<file path="config.mk">
export PLATFORM = asap7
export DESIGN_NAME = dmac_cmd_arbiter
export DESIGN_NICKNAME = d
export VERILOG_FILES = /design/src/rtl/dmac_pkg.sv /design/src/rtl/dmac_rr_arbiter.sv /design/src/rtl/dmac_cmd_arbiter.sv
export SDC_FILE = /design/constraint.sdc
export NUM_CORES = 1
export LEC_CHECK = 0
export ABC_CLOCK_PERIOD_IN_PS = 300
export BUFFER_PORTS_ARGS = -buffer_cell BUFx4_ASAP7_75t_R
export CAP_MARGIN = 20
export CORE_AREA = 1 1 31.4 31.6
export CORNER = BC
export CTS_BUF_LIST = BUFx8_ASAP7_75t_R
export DETAILED_ROUTE_END_ITERATION = 8
export DIE_AREA = 0 0 32.4 32.6
export PLACE_DENSITY_LB_ADDON = 0.12
export RECOVER_POWER = 100
export SLEW_MARGIN = 0
export SYNTH_ARGS = -nofsm -noshare
export SYNTH_HDL_FRONTEND = slang
export SYNTH_SLANG_ARGS = --single-unit
</file>
<file path="constraint.sdc">
# times in ps, capacitances in fF
create_clock -name clk -period 300 [get_ports clk]
set_input_delay 60 -clock clk [delete_from_list [all_inputs] [get_ports clk]]
set_output_delay 60 -clock clk [all_outputs]
set_load 0.5 [all_outputs]
</file>
<file path="src/rtl/dmac_pkg.sv">
// Shared DMA controller types: command payload bundle and scheduler state.
package dmac_pkg;

    localparam int DMAC_ADDR_WD = 32;
    localparam int CMD_BURST_WD = 2;
    localparam int CMD_SIZE_WD  = 3;

    typedef struct packed {
        logic [DMAC_ADDR_WD-1:0] src_addr;
        logic [DMAC_ADDR_WD-1:0] dst_addr;
        logic [CMD_BURST_WD-1:0] burst;
        logic [DMAC_ADDR_WD-1:0] len;
        logic [CMD_SIZE_WD-1:0]  size;
    } dmac_cmd_t;

    typedef enum logic {
        ARB_IDLE,
        ARB_HOLD
    } arb_state_e;

endpackage

</file>
<file path="src/rtl/dmac_rr_arbiter.sv">
// Combinational round-robin pick: first set req bit at or after ptr, wrapping.
module dmac_rr_arbiter #(
    parameter  int CHANNEL_COUNT = 8,
    localparam int CH_ID_WD      = $clog2(CHANNEL_COUNT)
) (
    input  logic [CHANNEL_COUNT-1:0] req,
    input  logic [CH_ID_WD-1:0]      ptr,
    output logic [CHANNEL_COUNT-1:0] gnt_onehot,
    output logic [CH_ID_WD-1:0]      gnt_id,
    output logic                     gnt_any
);

    logic [CH_ID_WD-1:0] idx;

    always_comb begin
        gnt_onehot = '0;
        gnt_id     = '0;
        gnt_any    = 1'b0;
        idx        = '0;
        for (int k = 0; k < CHANNEL_COUNT; k++) begin
            idx = CH_ID_WD'((int'(ptr) + k) % CHANNEL_COUNT);
            if (!gnt_any && req[idx]) begin
                gnt_any         = 1'b1;
                gnt_onehot[idx] = 1'b1;
                gnt_id          = idx;
            end
        end
    end

endmodule

</file>
<file path="src/rtl/dmac_cmd_arbiter.sv">
// Round-robin scheduler of per-channel DMA commands onto the read cmd port.
// Optional DMAC_CMD_ARB_ERR_EN adds a sticky spurious-done error flag.
module dmac_cmd_arbiter
    import dmac_pkg::*;
#(
    parameter  int ADDR_WD       = 32,
    parameter  int CHANNEL_COUNT = 8,
    localparam int CH_ID_WD      = $clog2(CHANNEL_COUNT)
) (
    input  logic                       clk,
    input  logic                       rst_n,
    input  logic [CHANNEL_COUNT-1:0]   ch_cmd_valid,
    output logic [CHANNEL_COUNT-1:0]   ch_cmd_ready,
    input  logic [CHANNEL_COUNT*ADDR_WD-1:0] ch_cmd_src_addr,
    input  logic [CHANNEL_COUNT*ADDR_WD-1:0] ch_cmd_dst_addr,
    input  logic [CHANNEL_COUNT*2-1:0] ch_cmd_burst,
    input  logic [CHANNEL_COUNT*ADDR_WD-1:0] ch_cmd_len,
    input  logic [CHANNEL_COUNT*3-1:0] ch_cmd_size,
    output logic                       cmd_valid,
    input  logic                       cmd_ready,
    output logic [ADDR_WD-1:0]         cmd_src_addr,
    output logic [ADDR_WD-1:0]         cmd_dst_addr,
    output logic [1:0]                 cmd_burst,
    output logic [ADDR_WD-1:0]         cmd_len,
    output logic [2:0]                 cmd_size,
    output logic [CH_ID_WD-1:0]        cmd_ch_id,
    input  logic                       done_valid,
    input  logic [CH_ID_WD-1:0]        done_ch_id,
    output logic [CHANNEL_COUNT-1:0]   ch_busy
`ifdef DMAC_CMD_ARB_ERR_EN
    ,
    output logic                       err_spurious_done
`endif
);

    arb_state_e                 state_q, state_d;
    logic [CH_ID_WD-1:0]        rr_ptr_q, rr_ptr_d;
    logic [CH_ID_WD-1:0]        id_q, id_d;
    dmac_cmd_t                  cmd_q, cmd_d;
    logic [CHANNEL_COUNT-1:0]   busy_q, busy_d;
    logic [CHANNEL_COUNT-1:0]   busy_set, busy_clr;
    logic [CHANNEL_COUNT-1:0]   elig;
    logic [CHANNEL_COUNT-1:0]   gnt_onehot;
    logic [CH_ID_WD-1:0]        gnt_id;
    logic                       gnt_any;
    dmac_cmd_t                  sel;

    assign elig = ch_cmd_valid & ~busy_q;

    dmac_rr_arbiter #(
        .CHANNEL_COUNT(CHANNEL_COUNT)
    ) u_rr (
        .req       (elig),
        .ptr       (rr_ptr_q),
        .gnt_onehot(gnt_onehot),
        .gnt_id    (gnt_id),
        .gnt_any   (gnt_any)
    );

    // AND-OR payload mux keyed by the one-hot grant
    always_comb begin
        sel = '0;
        for (int i = 0; i < CHANNEL_COUNT; i++) begin
            if (gnt_onehot[i]) begin
                sel.src_addr = sel.src_addr | ch_cmd_src_addr[i*ADDR_WD +: ADDR_WD];
                sel.dst_addr = sel.dst_addr | ch_cmd_dst_addr[i*ADDR_WD +: ADDR_WD];
                sel.burst    = sel.burst | ch_cmd_burst[i*2 +: 2];
                sel.len      = sel.len | ch_cmd_len[i*ADDR_WD +: ADDR_WD];
                sel.size     = sel.size | ch_cmd_size[i*3 +: 3];
            end
        end
    end

    always_comb begin
        state_d      = state_q;
        rr_ptr_d     = rr_ptr_q;
        id_d         = id_q;
        cmd_d        = cmd_q;
        busy_set     = '0;
        ch_cmd_ready = '0;
        unique case (state_q)
            ARB_IDLE: begin
                if (gnt_any) begin
                    cmd_d   = sel;
                    id_d    = gnt_id;
                    state_d = ARB_HOLD;
                end
            end
            ARB_HOLD: begin
                if (cmd_ready) begin
                    ch_cmd_ready[id_q] = 1'b1;
                    busy_set[id_q]     = 1'b1;
                    rr_ptr_d = (int'(id_q) == CHANNEL_COUNT - 1) ?
                               '0 : id_q + CH_ID_WD'(1);
                    state_d  = ARB_IDLE;
                end
            end
            default: state_d = ARB_IDLE;
        endcase
    end

    // Only a done for a currently busy, in-range channel clears anything
    always_comb begin
        busy_clr = '0;
        if (done_valid && (int'(done_ch_id) < CHANNEL_COUNT)) begin
            if (busy_q[done_ch_id]) begin
                busy_clr[done_ch_id] = 1'b1;
            end
        end
        busy_d = (busy_q | busy_set) & ~busy_clr;
    end

    always_ff @(posedge clk or negedge rst_n) begin
        if (!rst_n) begin
            state_q  <= ARB_IDLE;
            rr_ptr_q <= '0;
            id_q     <= '0;
            cmd_q    <= '0;
            busy_q   <= '0;
        end else begin
            state_q  <= state_d;
            rr_ptr_q <= rr_ptr_d;
            id_q     <= id_d;
            cmd_q    <= cmd_d;
            busy_q   <= busy_d;
        end
    end

`ifdef DMAC_CMD_ARB_ERR_EN
    logic err_q, err_d;

    always_comb begin
        err_d = err_q | (done_valid & ~(|busy_clr));
    end

    always_ff @(posedge clk or negedge rst_n) begin
        if (!rst_n) begin
            err_q <= 1'b0;
        end else begin
            err_q <= err_d;
        end
    end

    assign err_spurious_done = err_q;
`endif

    assign cmd_valid    = (state_q == ARB_HOLD);
    assign cmd_src_addr = cmd_q.src_addr;
    assign cmd_dst_addr = cmd_q.dst_addr;
    assign cmd_burst    = cmd_q.burst;
    assign cmd_len      = cmd_q.len;
    assign cmd_size     = cmd_q.size;
    assign cmd_ch_id    = id_q;
    assign ch_busy      = busy_q;

endmodule

</file>
## Word-level counts from Yosys, hierarchy flattened

Index checks and enable logic that the tools add are counted.

- Flip-flop bits (word level): 116
- Output and inout bits: 121
- Bits in read-only memories: 0
- Memories kept: 0
- Input port bits: 823
- RAM bits: 0
- Latch bits: 0

- Magnitude comparators: 20
- Divide/modulo/power cells: 0
- Equality and inequality tests: 1
- Multiply operators: 0
- Bitwise gates (word level): 48
- Add/sub/neg operators: 8
- Muxes and demuxes: 78
- Reductions and logical operators: 26
- Shift-type cells: 0

Operator list:

| cell | number |
|---|---|
| $mux 101 | 8 |
| $or 32x32->32 | 21 |
| $mux 8 | 12 |
| $or 8x8->8 | 8 |
| $lt 3x4->1 const B | 10 |
| $demux 1 s3 | 10 |
| $ge 3x1->1 const B | 10 |
| $mux 1 | 29 |
| $bmux 1 s3 | 9 |
| $mux 3 | 9 |
| $or 3x3->3 | 7 |
| $logic_and 1x1->1 | 17 |
| $and 8x8->8 | 2 |
| $not 8->8 | 2 |
| $or 2x2->2 | 7 |
| $add 3x3->3 const B | 4 |
| $logic_not 1->1 | 7 |
| $add 3x1->3 const B | 2 |
| $add 3x2->3 const B | 2 |
| $reduce_and 2->1 | 2 |
| $eq 3x1->1 const B | 1 |
| $pmux 1 s2 | 1 |
| $not 1->1 | 1 |

## Logic depth before layout (Yosys ltp)

Gate-level depths: netlist of the first run.

- Depth after elaboration: 41
- Mapped depth: 15
- Gate-level depth less buffers: 9

## By module

From an unflattened synthesis of the first run, not the netlist that was laid out.

- Cells, all modules: 1217
- Area, all modules: 159.476 um^2

Modules (own cells, without submodules):

| module | area each (um^2) | cells each | instances |
|---|---|---|---|
| dmac_cmd_arbiter | 140.318 | 1033 | 1 |
| dmac_rr_arbiter | 19.158 | 184 | 1 |

## Least setup slack after synthesis of the first run

Ideal clock, no wire load.

- Path kind: register to register
- Start: register rr_ptr_q[0]
- End: register cmd_q (netlist bit cmd_burst[1])
- Path buffers: 6
- Period minus slack after synthesis: 350.1 ps
- Library setup time: 14.7 ps
- Arrival time: 335.4 ps
- Cell stages (with the launch flop): 16
- Data required time: 285.3 ps
- Path slack: -50.1 ps
- Cells stage by stage: DFFASRHQNx1 BUFx12f NOR2x2 BUFx6f XNOR2x2 AO31x2 AND4x1 BUFx6f BUFx3 AO32x1 AO221x1 BUFx3 BUFx2 OA31x2 OR4x1 OA31x2

- Cells in the longest elaborated chain, start to end: 39

Ends and longest elaborated chain:

| element | RTL line | RTL |
|---|---|---|
| start, declared | dmac_cmd_arbiter.sv:37 | `logic [CH_ID_WD-1:0] rr_ptr_q, rr_ptr_d;` |
| start signal, assigned | dmac_cmd_arbiter.sv:122 | `rr_ptr_q <= rr_ptr_d;` |
| parallel branches: the longest is 39 deep, another holds $lt 3x4->1 | -- |  |
| end signal, assigned | dmac_cmd_arbiter.sv:124 | `cmd_q <= cmd_d;` |
| end, declared | dmac_cmd_arbiter.sv:39 | `dmac_cmd_t cmd_q, cmd_d;` |

Several ways; the timed one is not identified. The select of a mux whose other input is x is not followed.
A chain may end at the register's enable or synchronous reset.

## Worst setup path in the final report of the first run

- Start: register rr_ptr_q[0]
- End: register cmd_q (netlist bit cmd_src_addr[25])

- Cells in the longest elaborated chain, start to end: 39

Ends and longest elaborated chain:

| element |
|---|
| parallel branches: the longest is 39 deep, another holds $lt 3x4->1 |

Several ways; the timed one is not identified. The select of a mux whose other input is x is not followed.

==> summary.md, run 1 <==
| Metric | Value |
|---|---|
| Critical-path cell list | `BUFx3, BUFx6f, NAND3x2, OA211x2, OR3x2, AND4x2, BUFx6f, AND3x4, BUFx6f, AO32x1, OR3x2, BUFx6f, BUFx12f, BUFx12f, AO222x2, OA31x2` |
| Finished Layout Cells | `3311` |
| Area of the multi-input gates | `193 um^2` |
| Number of cells after detailed placement | `3166` |
| Clock sinks | `116` |
| Site Rows | `113` |
| Clk_skew | `4.23 ps` |
| Mean Syn Cell Area | `0.153 um^2` |
| Syn Inst Count | `1721` |
| Drt pass-1 iters | `4` |
| Post-route cell area | `419 um^2` |
| Area delta synth->final | `59.7%` |
| Final net count | `3838` |
| Most common cell after layout, fill and taps aside | `BUFx4` |
| Clock Latency Late Sink | `54 ps` |
| Overall Global Routing Usage | `14.4%` |
| Cell area after synthesis | `262 um^2` |
| Fin. max-slew vios | `0` |
| Clk slew on worst S/H paths | `14 ps` |
| Die width | `32.4 um` |
| CTS H-tree depth | `4` |
| Hold Crit Class | `in2reg` |
| Reg2Reg Depth | `16` |
| Max Fanout on Critical Path | `8` |
| Via count | `27000` |
| # diodes | `0` |
| Drc violations | `0` |
| Core area | `926 um^2` |
| Root buffer cell | `BUFx8` |
| Crit Reg-Reg Startpoint | `rr_ptr_q[0]` |
| Largest net degree at the start of global routing | `47` |
| Most frequent cells in the layout | `BUFx4 (946), OA31x2 (508), BUFx3 (184), BUFx6f (133), AND2x2 (127)` |
| Util after Layout | `45.3%` |
| Slowest stage delay, CP | `46 ps` |
| Final setup margin | `-102 ps` |
| CTS tree | `done` |
| Die Y | `32.6 um` |
| Share of cells above drive strength 1 | `73.9%` |
| Max Clock Freq | `2490 MHz` |
| First-pass GRT wire length | `17800 um` |
| Worst vdd ir | `10200 uV` |
| CP Capture Type | `register` |
| Via/cell ratio | `8.16` |
| Worst Path Arrival | `451 ps` |
| Worst slew pin tran | `281 ps` |
| Yosys Warn Count | `1` |
| Slew headroom | `12.2%` |
| FFs w/ async S/R, synth | `100%` |
| Worst setup SP type | `register` |
| Violated checks | `negative setup slack` |
| Vias in the first global route | `24800` |
| Final Hold Vio Count | `0` |
| Reg2Reg Setup Slack | `-102 ps` |
| Sequential cell area | `44.0 um^2` |
| Synth unique cells | `43` |
| Initial Util | `28.4%` |
| Port bufs | `943` |
| Status | `finished with violations` |
| IO Pins | `944` |
| HPWL after detailed placement | `10700 um` |
| Minimum clock period | `402 ps` |
| Seq cells post-synth | `116` |
| Routed Wire Length | `13500 um` |
| Setup violations, final | `105` |
| Iter 0 DRT Violations | `456` |
| Hold Path Depth | `2` |
| Top FF cell, synth | `DFFASRHQNx1` |
| Full die area | `1060 um^2` |
| TritonCTS Buffers | `17` |
| GPL Wtd Cong | `0.632` |
| RSZ-0062 raised after global routing | `true` |
| WL per Instance | `4.08 um` |
| WHS Endpoint | `cmd_valid` |
| Fill cell count | `4612` |
| Register area share after synthesis | `16.8%` |
| R2r endpoint | `cmd_src_addr[25]` |
| CP max stage cell | `DFFASRHQNx1` |
| CP most frequent cell | `BUFx6f` |
| GR Overflow Total | `0` |
| Hold_sp | `cmd_ready` |
| Critical Setup Path Class | `reg2reg` |
| Max-cap violation count | `0` |
| Static Leakage | `293 nW` |
| Critical Path RT | `349 ps` |
| Post-route ant nets | `0` |
| Area after DPL | `389 um^2` |
| CTS Hold Buffers Added | `0` |
| P per Cell Area | `37400 nW/um^2` |
| Clk buf depth | `2` |
| Tcrit/Tclk final | `134%` |
-- cell type report --
class / instances / area share, %
tie cells: 116 / 1.21
repair buffers: 1389 / 37.9
multi-input cells: 1253 / 46.1
inverters: 122 / 1.28
clock buffers: 19 / 0.793
clock inverters: 13 / 0.237
well taps: 283 / 1.97
flip-flops and latches: 116 / 10.5
-- sequential cells by signal, summed over array words and instances (netlist names) --
register,cells
cmd_src_addr,32
cmd_ch_id,3
cmd_size,3
ch_busy,8
cmd_burst,2
cmd_len,32
rr_ptr_q,3
cmd_valid,1
cmd_dst_addr,32
-- Yosys cell counts (6+ instances only) --
master,count,area share [%]
AND2x2,128,4.3
AND3x1,23,0.77
AND4x1,25,0.97
AO21x1,12,0.40
AO221x1,7,0.39
AO222x2,101,6.7
AO32x1,8,0.36
BUFx12f,11,1.1
BUFx2,147,4.1
BUFx3,44,1.5
BUFx6f,26,1.4
DFFASRHQNx1,116,17
INVx1,121,2.0
NAND2x1,117,3.9
NAND3x1,6,0.37
NOR2x1,7,0.23
OA211x2,14,0.62
OA21x2,15,0.58
OA31x2,508,42
OR3x1,121,4.0
OR4x1,112,4.4
OR5x1,8,0.36
XNOR2x2,6,0.37
-- routing by layer --
layer / track usage [%] / routed length, um / part of all wire (%)
M5: 6.83 / 1050 / 7.7
M4: 7.85 / 1820 / 13
M6: 0 / 2 / 0.015
M3: 26.0 / 5800 / 43
M7: 0 / 4 / 0.030
M2: 30.9 / 4850 / 36
-- worst max path at each step --
stage	from	end	slack, ps
CTS	rr_ptr_q[0]	cmd_dst_addr[27]	-85
global placement	ch_cmd_valid[6]	cmd_src_addr[4]	-99
finish	rr_ptr_q[0]	cmd_src_addr[25]	-102
detailed placement	ch_cmd_valid[6]	cmd_src_addr[8]	-101
floorplan	rr_ptr_q[0]	cmd_burst[1]	-48
global route	rr_ptr_q[0]	cmd_src_addr[25]	-107
-- cells by family (layout without fill, tap and decap cells) --
group,after synthesis,after routing,share of synthesized area [%]
AO/OA/AOI/OAI,683,683,52.5
XOR/XNOR,7,7,0.428
buffers and inverters,352,1543,10.3
flip-flops,116,116,16.8
other,1,116,0.0167
AND/OR/NAND/NOR,562,563,20.0
-- report_power, final --
group | leakage [nW] | switching, mW | internal, mW
logic | 276 | 5.62 | 8.03
clock network | 3.58 | 0.292 | 0.307
registers | 13.7 | 0.277 | 1.16
total | 293 | 6.19 | 9.49
-- stage by stage --
step | hold slack [ps] | setup TNS, ps | setup slack (ps) | power [mW]
after floorplan | 36.9 | -4635 | -48.1 | 10.3
after global placement | 40.5 | -8742 | -99.3 | 13.1
after detailed placement | 40.6 | -8729 | -101 | 13.1
after CTS | 9.35 | -8226 | -84.6 | 14.9
after global routing | 13.7 | -10281 | -107 | 16.1
final | 19.4 | -9523 | -102 | 15.7
-- timing repair --
action,4_1_cts,5_1_grt
setup buffers,33,34
pin swaps,56,147
gates resized for setup,145,131
endpoints found under the setup margin,105,105
gates cloned,26,26
-- critical path: cells and delay by family, from the launching register on --
family                 cells  cell delay, ps
AO/OA/AOI/OAI              4             106
buffers and inverters      7             116
flip-flops                 1              46
AND/OR/NAND/NOR            5             101
(Power assumes the default switching activity.)
==> run 2: changes to the inputs <==
--- a/config.mk
+++ b/config.mk
@@ -5,14 +5,15 @@
 export SDC_FILE = /design/constraint.sdc
 export NUM_CORES = 1
 export LEC_CHECK = 0
+export ABC_AREA = 1
 export ABC_CLOCK_PERIOD_IN_PS = 300
 export BUFFER_PORTS_ARGS = -buffer_cell BUFx4_ASAP7_75t_R
 export CAP_MARGIN = 20
-export CORE_AREA = 1 1 31.4 31.6
+export CORE_AREA = 1 1 31.2 31.4
 export CORNER = BC
 export CTS_BUF_LIST = BUFx8_ASAP7_75t_R
 export DETAILED_ROUTE_END_ITERATION = 8
-export DIE_AREA = 0 0 32.4 32.6
+export DIE_AREA = 0 0 32.2 32.4
 export PLACE_DENSITY_LB_ADDON = 0.12
 export RECOVER_POWER = 100
 export SLEW_MARGIN = 0
==> run 2 against run 1 <==
Compared with the run above:
- the flow still finishes with violations (negative setup slack)
- cell count increased by 19%
- sequential power decreased by 11%
- critical path depth increased by 4
- non-clock buffer count decreased by 34
- register-to-register slack improved by 35 ps
- utilization increased by 1.0 points
- power decreased by 12%
- wire length decreased by 6.2%
- clock power decreased by 5.3%
- worst hold slack got worse by 1.2 ps
- critical endpoint is now cmd_len[7]
- clock skew increased by 1.1 ps
- largest power group unchanged
- highest routed layer is now M5
- via count increased by 4.1%
==> summary.md, run 2 <==
| Metric | Value |
|---|---|
| Simple-gate portion of the synthesized area | `31.3% (was 20.0%)` |
| Xor and xnor area share after synthesis | `0.238% (was 0.428%)` |
| Clock Latency Late Sink | `54 ps (about the same)` |
| GR Overflow Total | `0 (unchanged)` |
| Clk slew on worst S/H paths | `14 ps (about the same)` |
| Tcrit/Tclk final | `122% (was 134%)` |
| HPWL after detailed placement | `11000 um (was 10700 um)` |
| First-pass GRT wire length | `17500 um (was 17800 um)` |
| M2 usage | `30.8% (was 30.9%)` |
| CP Capture Type | `register (unchanged)` |
| Core area | `911 um^2 (was 926 um^2)` |
| Finished Layout Cells | `3944 (was 3311)` |
| CTS H-tree depth | `4 (unchanged)` |
| Yosys Warn Count | `1 (unchanged)` |
| Number of cells after detailed placement | `3870 (was 3166)` |
| Top-count cell post-synth | `OAI21x1 (was OA31x2)` |
| Initial Util | `30.2% (was 28.4%)` |
| Compound-Gate Fraction of Synth Area | `42.5% (was 52.5%)` |
| Post-route ant nets | `0 (unchanged)` |
| Area contributors post-synth | `OAI21x1 (35%), DFFASRHQNx1 (16%), NOR2x1 (11%) (was OA31x2 (42%), DFFASRHQNx1 (17%), AO222x2 (6.7%))` |
| Register area share after synthesis | `16.0% (was 16.8%)` |
| Worst slew pin tran | `288 ps (was 281 ps)` |
| Vias in the first global route | `26600 (was 24800)` |
| Routed Wire Length | `12700 um (was 13500 um)` |
| WL per Instance | `3.21 um (was 4.08 um)` |
| Die Y | `32.4 um (was 32.6 um)` |
| Adder-Cell Fraction of Synth Area | `0% (unchanged)` |
| Synth cell count leaders | `OAI21x1 (835), NOR2x1 (359), NAND2x1 (357), INVx1 (149), AOI21x1 (133) (was OA31x2 (508), BUFx2 (147), AND2x2 (128), INVx1 (121), OR3x1 (121))` |
| Most frequent cells in the layout | `BUFx4 (943), OAI21x1 (835), NOR2x1 (347), NAND2x1 (343), BUFx3 (188) (was BUFx4 (946), OA31x2 (508), BUFx3 (184), BUFx6f (133), AND2x2 (127))` |
| Violated checks | `negative setup slack (unchanged)` |
| Site Rows | `112 (was 113)` |
| Clk buf depth | `2 (unchanged)` |
| Setup violations, final | `105 (unchanged)` |
| GR M4 Demand/Resource | `6.49% (was 7.85%)` |
| Max Fanout on Critical Path | `6 (was 8)` |
| Minimum clock period | `367 ps (was 402 ps)` |
| Main combinational cell family by area after synthesis | `compound AO/OA/AOI/OAI gates (unchanged)` |
| Final net count | `4473 (was 3838)` |
| Syn Inst Count | `2368 (was 1721)` |
| FFs w/ async S/R, synth | `100% (unchanged)` |
| Max Clock Freq | `2720 MHz (was 2490 MHz)` |
| Drt pass-1 iters | `4 (unchanged)` |
| CTS tree | `done (unchanged)` |
| Cell area after synthesis | `275 um^2 (was 262 um^2)` |
| Yosys top cell area share | `35.4% (was 42.3%)` |
| Seq cells post-synth | `116 (unchanged)` |
| TritonCTS Buffers | `17 (unchanged)` |
| IO Pins | `944 (unchanged)` |
| Max-cap violation count | `0 (unchanged)` |
| Synth unique cells | `37 (was 43)` |
| Worst Path Arrival | `403 ps (was 451 ps)` |
| Clock sinks | `116 (unchanged)` |
| Crit Reg-Reg Startpoint | `rr_ptr_q[0] (unchanged)` |
| Hold Crit Class | `in2async (was in2reg)` |
| Crit path from | `rr_ptr_q[0] (unchanged)` |
| Mean Syn Cell Area | `0.116 um^2 (was 0.153 um^2)` |
| Die width | `32.2 um (was 32.4 um)` |
| Critical-path cell list | `BUFx6f, BUFx6f, AOI21x1, OAI21x1, AOI21x1, NOR2x2, NOR2x2, BUFx6f, NAND3x1, NAND2x1, NOR2x1, NAND2x1, NOR2x1, NAND2x2, BUFx6f, BUFx6f, OAI21x1, NAND3x1, NOR2x1, AOI21x1 (was BUFx3, BUFx6f, NAND3x2, OA211x2, OR3x2, AND4x2, BUFx6f, AND3x4, BUFx6f, AO32x1, OR3x2, BUFx6f, BUFx12f, BUFx12f, AO222x2, OA31x2)` |
| Static Leakage | `303 nW (was 293 nW)` |
| Root buffer cell | `BUFx8 (unchanged)` |
| Status | `finished with violations (unchanged)` |
| Slowest stage delay, CP | `42 ps (was 46 ps)` |
| Largest net degree at the start of global routing | `52 (was 47)` |
| Util after Layout | `46.3% (was 45.3%)` |
| Port bufs | `943 (unchanged)` |
| Slew headroom | `9.98% (was 12.2%)` |
| Iter 0 DRT Violations | `389 (was 456)` |
| P per Cell Area | `32500 nW/um^2 (was 37400 nW/um^2)` |
| M3 usage | `26.6% (was 26.0%)` |
| Top FF cell, synth | `DFFASRHQNx1 (unchanged)` |
| Most common cell after layout, fill and taps aside | `BUFx4 (unchanged)` |
| Clk_skew | `5.30 ps (was 4.23 ps)` |
| DP Worst Slack | `-63.0 ps (was -101 ps)` |
| Reg2Reg Depth | `20 (was 16)` |
| Via count | `28100 (was 27000)` |
| Worst vdd ir | `10000 uV (was 10200 uV)` |
| GPL Wtd Cong | `0.633 (was 0.632)` |
| Synth area leader | `OAI21x1 (was OA31x2)` |
| Area delta synth->final | `53.2% (was 59.7%)` |
| Overall Global Routing Usage | `14.3% (was 14.4%)` |
| Worst setup SP type | `register (unchanged)` |
| Top Usage Layer GRT | `M2 (unchanged)` |
| Full die area | `1040 um^2 (was 1060 um^2)` |
| CP max stage cell | `DFFASRHQNx1 (unchanged)` |
| Fin. max-slew vios | `0 (unchanged)` |
| Final setup margin | `-67.2 ps (was -102 ps)` |
| Drc violations | `0 (unchanged)` |
| Share of cells above drive strength 1 | `39.8% (was 73.9%)` |
| Via/cell ratio | `7.14 (was 8.16)` |
| Critical Path RT | `336 ps (was 349 ps)` |
| Critical Setup Path Class | `reg2reg (unchanged)` |
| CP most frequent cell | `BUFx6f (unchanged)` |
| Final Hold Vio Count | `0 (unchanged)` |
| # diodes | `0 (unchanged)` |
| RSZ-0062 raised after global routing | `true (unchanged)` |
run 2: cell types whose count changed in the layout (fill, tap and decap cells not counted), sizes merged, moves of 36 or more:
| cell | delta |
|---|---|
| OAI21 | +831 |
| OA31 | -508 |
| NOR2 | +357 |
| NAND2 | +242 |
| AOI21 | +130 |
| OR3 | -121 |
| AND2 | -119 |
| OR4 | -110 |
| NAND3 | +107 |
| AO222 | -101 |
| BUF | -36 |
run 2: kinds of logic (layout without fill, tap and decap cells):
kind of cell	Yosys count	in the layout
other cells	1	116
xor+xnor	4	4
flops	116	116
compound gates	1007	1007
simple gates	877	878
buf+inv	363	1542
run 2: layout make-up:
| class | instances | area (um^2) |
|---|---|---|
| tie | 116 | 5.07 |
| clock inverter | 15 | 1.11 |
| inverter | 155 | 6.97 |
| fill | 4932 | 489 |
| sequential | 116 | 44.0 |
| multi-input combinational | 1889 | 206 |
| timing repair buffer | 1355 | 148 |
| tap | 281 | 8.19 |
| clock buffer | 17 | 2.97 |
run 2: what timing repair did:
action	CTS	global route
endpoints found under the hold margin	0	0
setup buffers	19	13
endpoints found under the setup margin	105	105
hold buffers	0	0
pin swaps	66	35
cloned	5	5
resized for setup	60	19
run 2: metal layers:
metal	wire length [um]	vias to the layer above	share of wire, %
M7	0	-	0
M6	0	0	0
M5	1030	0	8.1
M4	1460	656	11
M3	5600	2037	44
M2	4600	15100	36
M1	-	10400	-
run 2: worst max-delay path, delay by kind of cell (launching register included):
kind / cells / cell delay [ps]
and+or+nand+nor: 10 / 143
DFF: 1 / 42
AOI/OAI and AO/OA: 5 / 61
buffers and inverters: 5 / 92
run 2: worst paths after layout:
kind / end / slack, ps
min in group clk: cmd_valid / 32
max: cmd_len[7] / -67
min: cmd_dst_addr[7] / 18
max reg2reg: cmd_len[7] / -67
min reg2reg: cmd_len[9] / 48
max in group asynchronous: cmd_src_addr[28] / 102
run 2: report_power, final:
part	leakage, nW	switching [mW]	internal (mW)
Clock	3.34	0.287	0.280
Combinational	286	6.44	5.45
Sequential	13.9	0.132	1.14
run 2: per-stage QoR:
step | total power [mW] | hold slack, ps | area, um^2 | TNS [ps]
6_report | 13.7 | 18.2 | 422 | -6196
5_1_grt | 14.3 | 16.8 | 422 | -7771
4_1_cts | 13.6 | 5.72 | 419 | -5723
3_5_place_dp | 12.6 | 47.5 | 409 | -5679
3_3_place_gp | 12.5 | 47.5 | 409 | -5457
2_1_floorplan | 9.59 | 43.1 | 286 | -4528
==> run 3: changes to the inputs <==
--- a/config.mk
+++ b/config.mk
@@ -5,17 +5,18 @@
 export SDC_FILE = /design/constraint.sdc
 export NUM_CORES = 1
 export LEC_CHECK = 0
-export ABC_AREA = 1
+export ABC_AREA = 0
 export ABC_CLOCK_PERIOD_IN_PS = 300
 export BUFFER_PORTS_ARGS = -buffer_cell BUFx4_ASAP7_75t_R
 export CAP_MARGIN = 20
-export CORE_AREA = 1 1 31.2 31.4
+export CORE_AREA = 1 1 31.4 31.6
 export CORNER = BC
 export CTS_BUF_LIST = BUFx8_ASAP7_75t_R
 export DETAILED_ROUTE_END_ITERATION = 8
-export DIE_AREA = 0 0 32.2 32.4
+export DIE_AREA = 0 0 32.4 32.6
 export PLACE_DENSITY_LB_ADDON = 0.12
 export RECOVER_POWER = 100
+export REMOVE_ABC_BUFFERS = 1
 export SLEW_MARGIN = 0
 export SYNTH_ARGS = -nofsm -noshare
 export SYNTH_HDL_FRONTEND = slang
==> run 3 against run 2 <==
Compared with the run above:
- worst hold slack improved by 1.5 ps
- critical path type unchanged
- the run still ends with negative setup slack unresolved
- sequential share of layout area increased by 0.49 points
- setup slack worse by 29 ps
- combinational power is 5% higher
- critical endpoint is now cmd_dst_addr[24]
- clock skew down 2.6 ps
- highest routed layer is now M7
==> summary.md, run 3 (synthesis gave the netlist of run 1 again) <==
| Metric | Value |
|---|---|
| Drt pass-1 iters | `4 (unchanged)` |
| Post-route ant nets | `0 (unchanged)` |
| Max Clock Freq | `2520 MHz (was 2720 MHz)` |
| Clock sinks | `116 (unchanged)` |
| DP Worst Slack | `-92.8 ps (was -63.0 ps)` |
| Fin. max-slew vios | `0 (unchanged)` |
| Max Fanout on Critical Path | `34 (was 6)` |
| Largest net degree at the start of global routing | `44 (was 52)` |
| CTS H-tree depth | `4 (unchanged)` |
| IO Pins | `944 (unchanged)` |
| Site Rows | `113 (was 112)` |
| Most frequent cells in the layout | `BUFx4 (946), OA31x2 (508), BUFx3 (160), BUFx6f (140), AND2x2 (127) (was BUFx4 (943), OAI21x1 (835), NOR2x1 (347), NAND2x1 (343), BUFx3 (188))` |
| # diodes | `0 (unchanged)` |
| Clk slew on worst S/H paths | `12 ps (was 14 ps)` |
| Final net count | `3762 (was 4473)` |
| Reg2Reg Depth | `14 (was 20)` |
| Area delta synth->final | `53.6% (was 53.2%)` |
| Core area | `926 um^2 (was 911 um^2)` |
| Initial Util | `28.4% (was 30.2%)` |
| First-pass GRT wire length | `18100 um (was 17500 um)` |
| Crit path from | `rr_ptr_q[0] (unchanged)` |
| Tcrit/Tclk final | `132% (was 122%)` |
| RSZ-0062 raised after global routing | `true (unchanged)` |
| Violated checks | `negative setup slack (unchanged)` |
| Total power | `14.5 mW (was 13.7 mW)` |
| CP Capture Type | `register (unchanged)` |
| Port bufs | `943 (unchanged)` |
| Clock Latency Late Sink | `53 ps (was 54 ps)` |
| Minimum clock period | `397 ps (was 367 ps)` |
| Share of cells above drive strength 1 | `72.9% (was 39.8%)` |
| CTS Hold Buffers Added | `0 (unchanged)` |
| Via/cell ratio | `8.32 (was 7.14)` |
| Root buffer cell | `BUFx8 (unchanged)` |
| Reg2Reg Setup Slack | `-97 ps (was -67 ps)` |
| Most common cell after layout, fill and taps aside | `BUFx4 (unchanged)` |
| Clk_skew | `2.74 ps (was 5.30 ps)` |
| Drc violations | `0 (unchanged)` |
| Critical Path End | `cmd_dst_addr[24] (was cmd_len[7])` |
| Final Hold Vio Count | `0 (unchanged)` |
| Routed Wire Length | `13500 um (was 12700 um)` |
| Max-cap violation count | `0 (unchanged)` |
| GR Overflow Total | `0 (unchanged)` |
| Static Leakage | `273 nW (was 303 nW)` |
| Hold Crit Class | `in2reg (was in2async)` |
| Slew headroom | `30.6% (was 9.98%)` |
| Vias in the first global route | `25200 (was 26600)` |
| Overall Global Routing Usage | `14.8% (was 14.3%)` |
| GPL Wtd Cong | `0.635 (was 0.633)` |
| Worst Path Arrival | `444 ps (was 403 ps)` |
| Crit Reg-Reg Startpoint | `rr_ptr_q[0] (unchanged)` |
| Full die area | `1060 um^2 (was 1040 um^2)` |
| Critical Path RT | `347 ps (was 336 ps)` |
| Status | `finished with violations (unchanged)` |
| Critical Setup Path Class | `reg2reg (unchanged)` |
| Worst slew pin tran | `222 ps (was 288 ps)` |
| Setup violations, final | `109 (was 105)` |
| R2r endpoint | `cmd_dst_addr[24] (was cmd_len[7])` |
| Final setup margin | `-96.7 ps (was -67.2 ps)` |
| Worst vdd ir | `10900 uV (was 10000 uV)` |
| Die Y | `32.6 um (was 32.4 um)` |
| Worst setup SP type | `register (unchanged)` |
| Via count | `26900 (was 28100)` |
| Clk buf depth | `2 (unchanged)` |
| WL per Instance | `4.17 um (was 3.21 um)` |
| HPWL after detailed placement | `10900 um (was 11000 um)` |
| P per Cell Area | `35900 nW/um^2 (was 32500 nW/um^2)` |
| TritonCTS Buffers | `17 (unchanged)` |
| CTS tree | `done (unchanged)` |
| Die width | `32.4 um (was 32.2 um)` |
| Iter 0 DRT Violations | `507 (was 389)` |
==> run 3: power breakdown <==
group	internal [mW]	switching (mW)	leakage (nW)
registers	1.16	0.271	13.7
clock network	0.301	0.278	3.38
logic	7.19	5.27	256
==> run 3: cell type report <==
class | count | area [um^2]
multi-input combinational | 1253 | 192
clock buffer | 19 | 3.32
fill | 4554 | 523
tie | 116 | 5.07
timing repair buffer | 1313 | 144
tap | 283 | 8.25
inverter | 122 | 5.37
sequential | 116 | 44.0
clock inverter | 10 | 0.729
==> run 3: worst min-delay path by stage <==
stage,startpoint,endpoint,slack (ps),cells after the start
5_1_grt,cmd_ready,cmd_valid,14,2
6_report,cmd_ready,cmd_valid,20,2
4_1_cts,cmd_ready,cmd_valid,13,2
3_5_place_dp,cmd_valid,cmd_valid,41,1
3_3_place_gp,cmd_valid,cmd_valid,40,1
2_1_floorplan,cmd_valid,cmd_valid,37,1
==> run 3: metal layers <==
layer  part of all wire (%)  wire length (um)  vias up  track usage [%]
M7                    0.030                 4        -                0
M2                       34              4610    14800             29.9
M3                       42              5700     2259             25.9
M4                       13              1790      642             8.37
M1                        -                 -     9158                -
M6                    0.030                 4        4           0.0177
M5                       10              1390       14             9.33
==> run 3: timing repair <==
action	in CTS	in global routing
pin swaps	125	112
setup buffers	20	18
setup endpoints to repair	106	105
cloned	12	11
resized for setup	103	42
==> run 3: worst max-delay path, stage by stage, from the launching register on <==
cell,delay [ps]
DFFASRHQNx1,52
BUFx6f,21
INVx2,15
OR3x1,31
AO31x2,18
BUFx3,13
BUFx3,13
AND2x2,19
AND5x1,18
OR5x1,34
OR3x2,26
BUFx3,16
BUFx6f,15
AO222x2,47
OA31x2,18
==> run 3: per-stage QoR <==
stage	util, %	hold slack, ps	setup TNS (ps)	instances	instance area, um^2
final	43.5	19.7	-8796	3232	403
after global routing	43.5	14.0	-9715	3232	403
after CTS	43.0	12.8	-7690	3204	398
after detailed placement	41.7	40.9	-8194	3143	386
after global placement	41.7	40.3	-8065	3143	386
after floorplan	-	37.0	-86166	1606	246
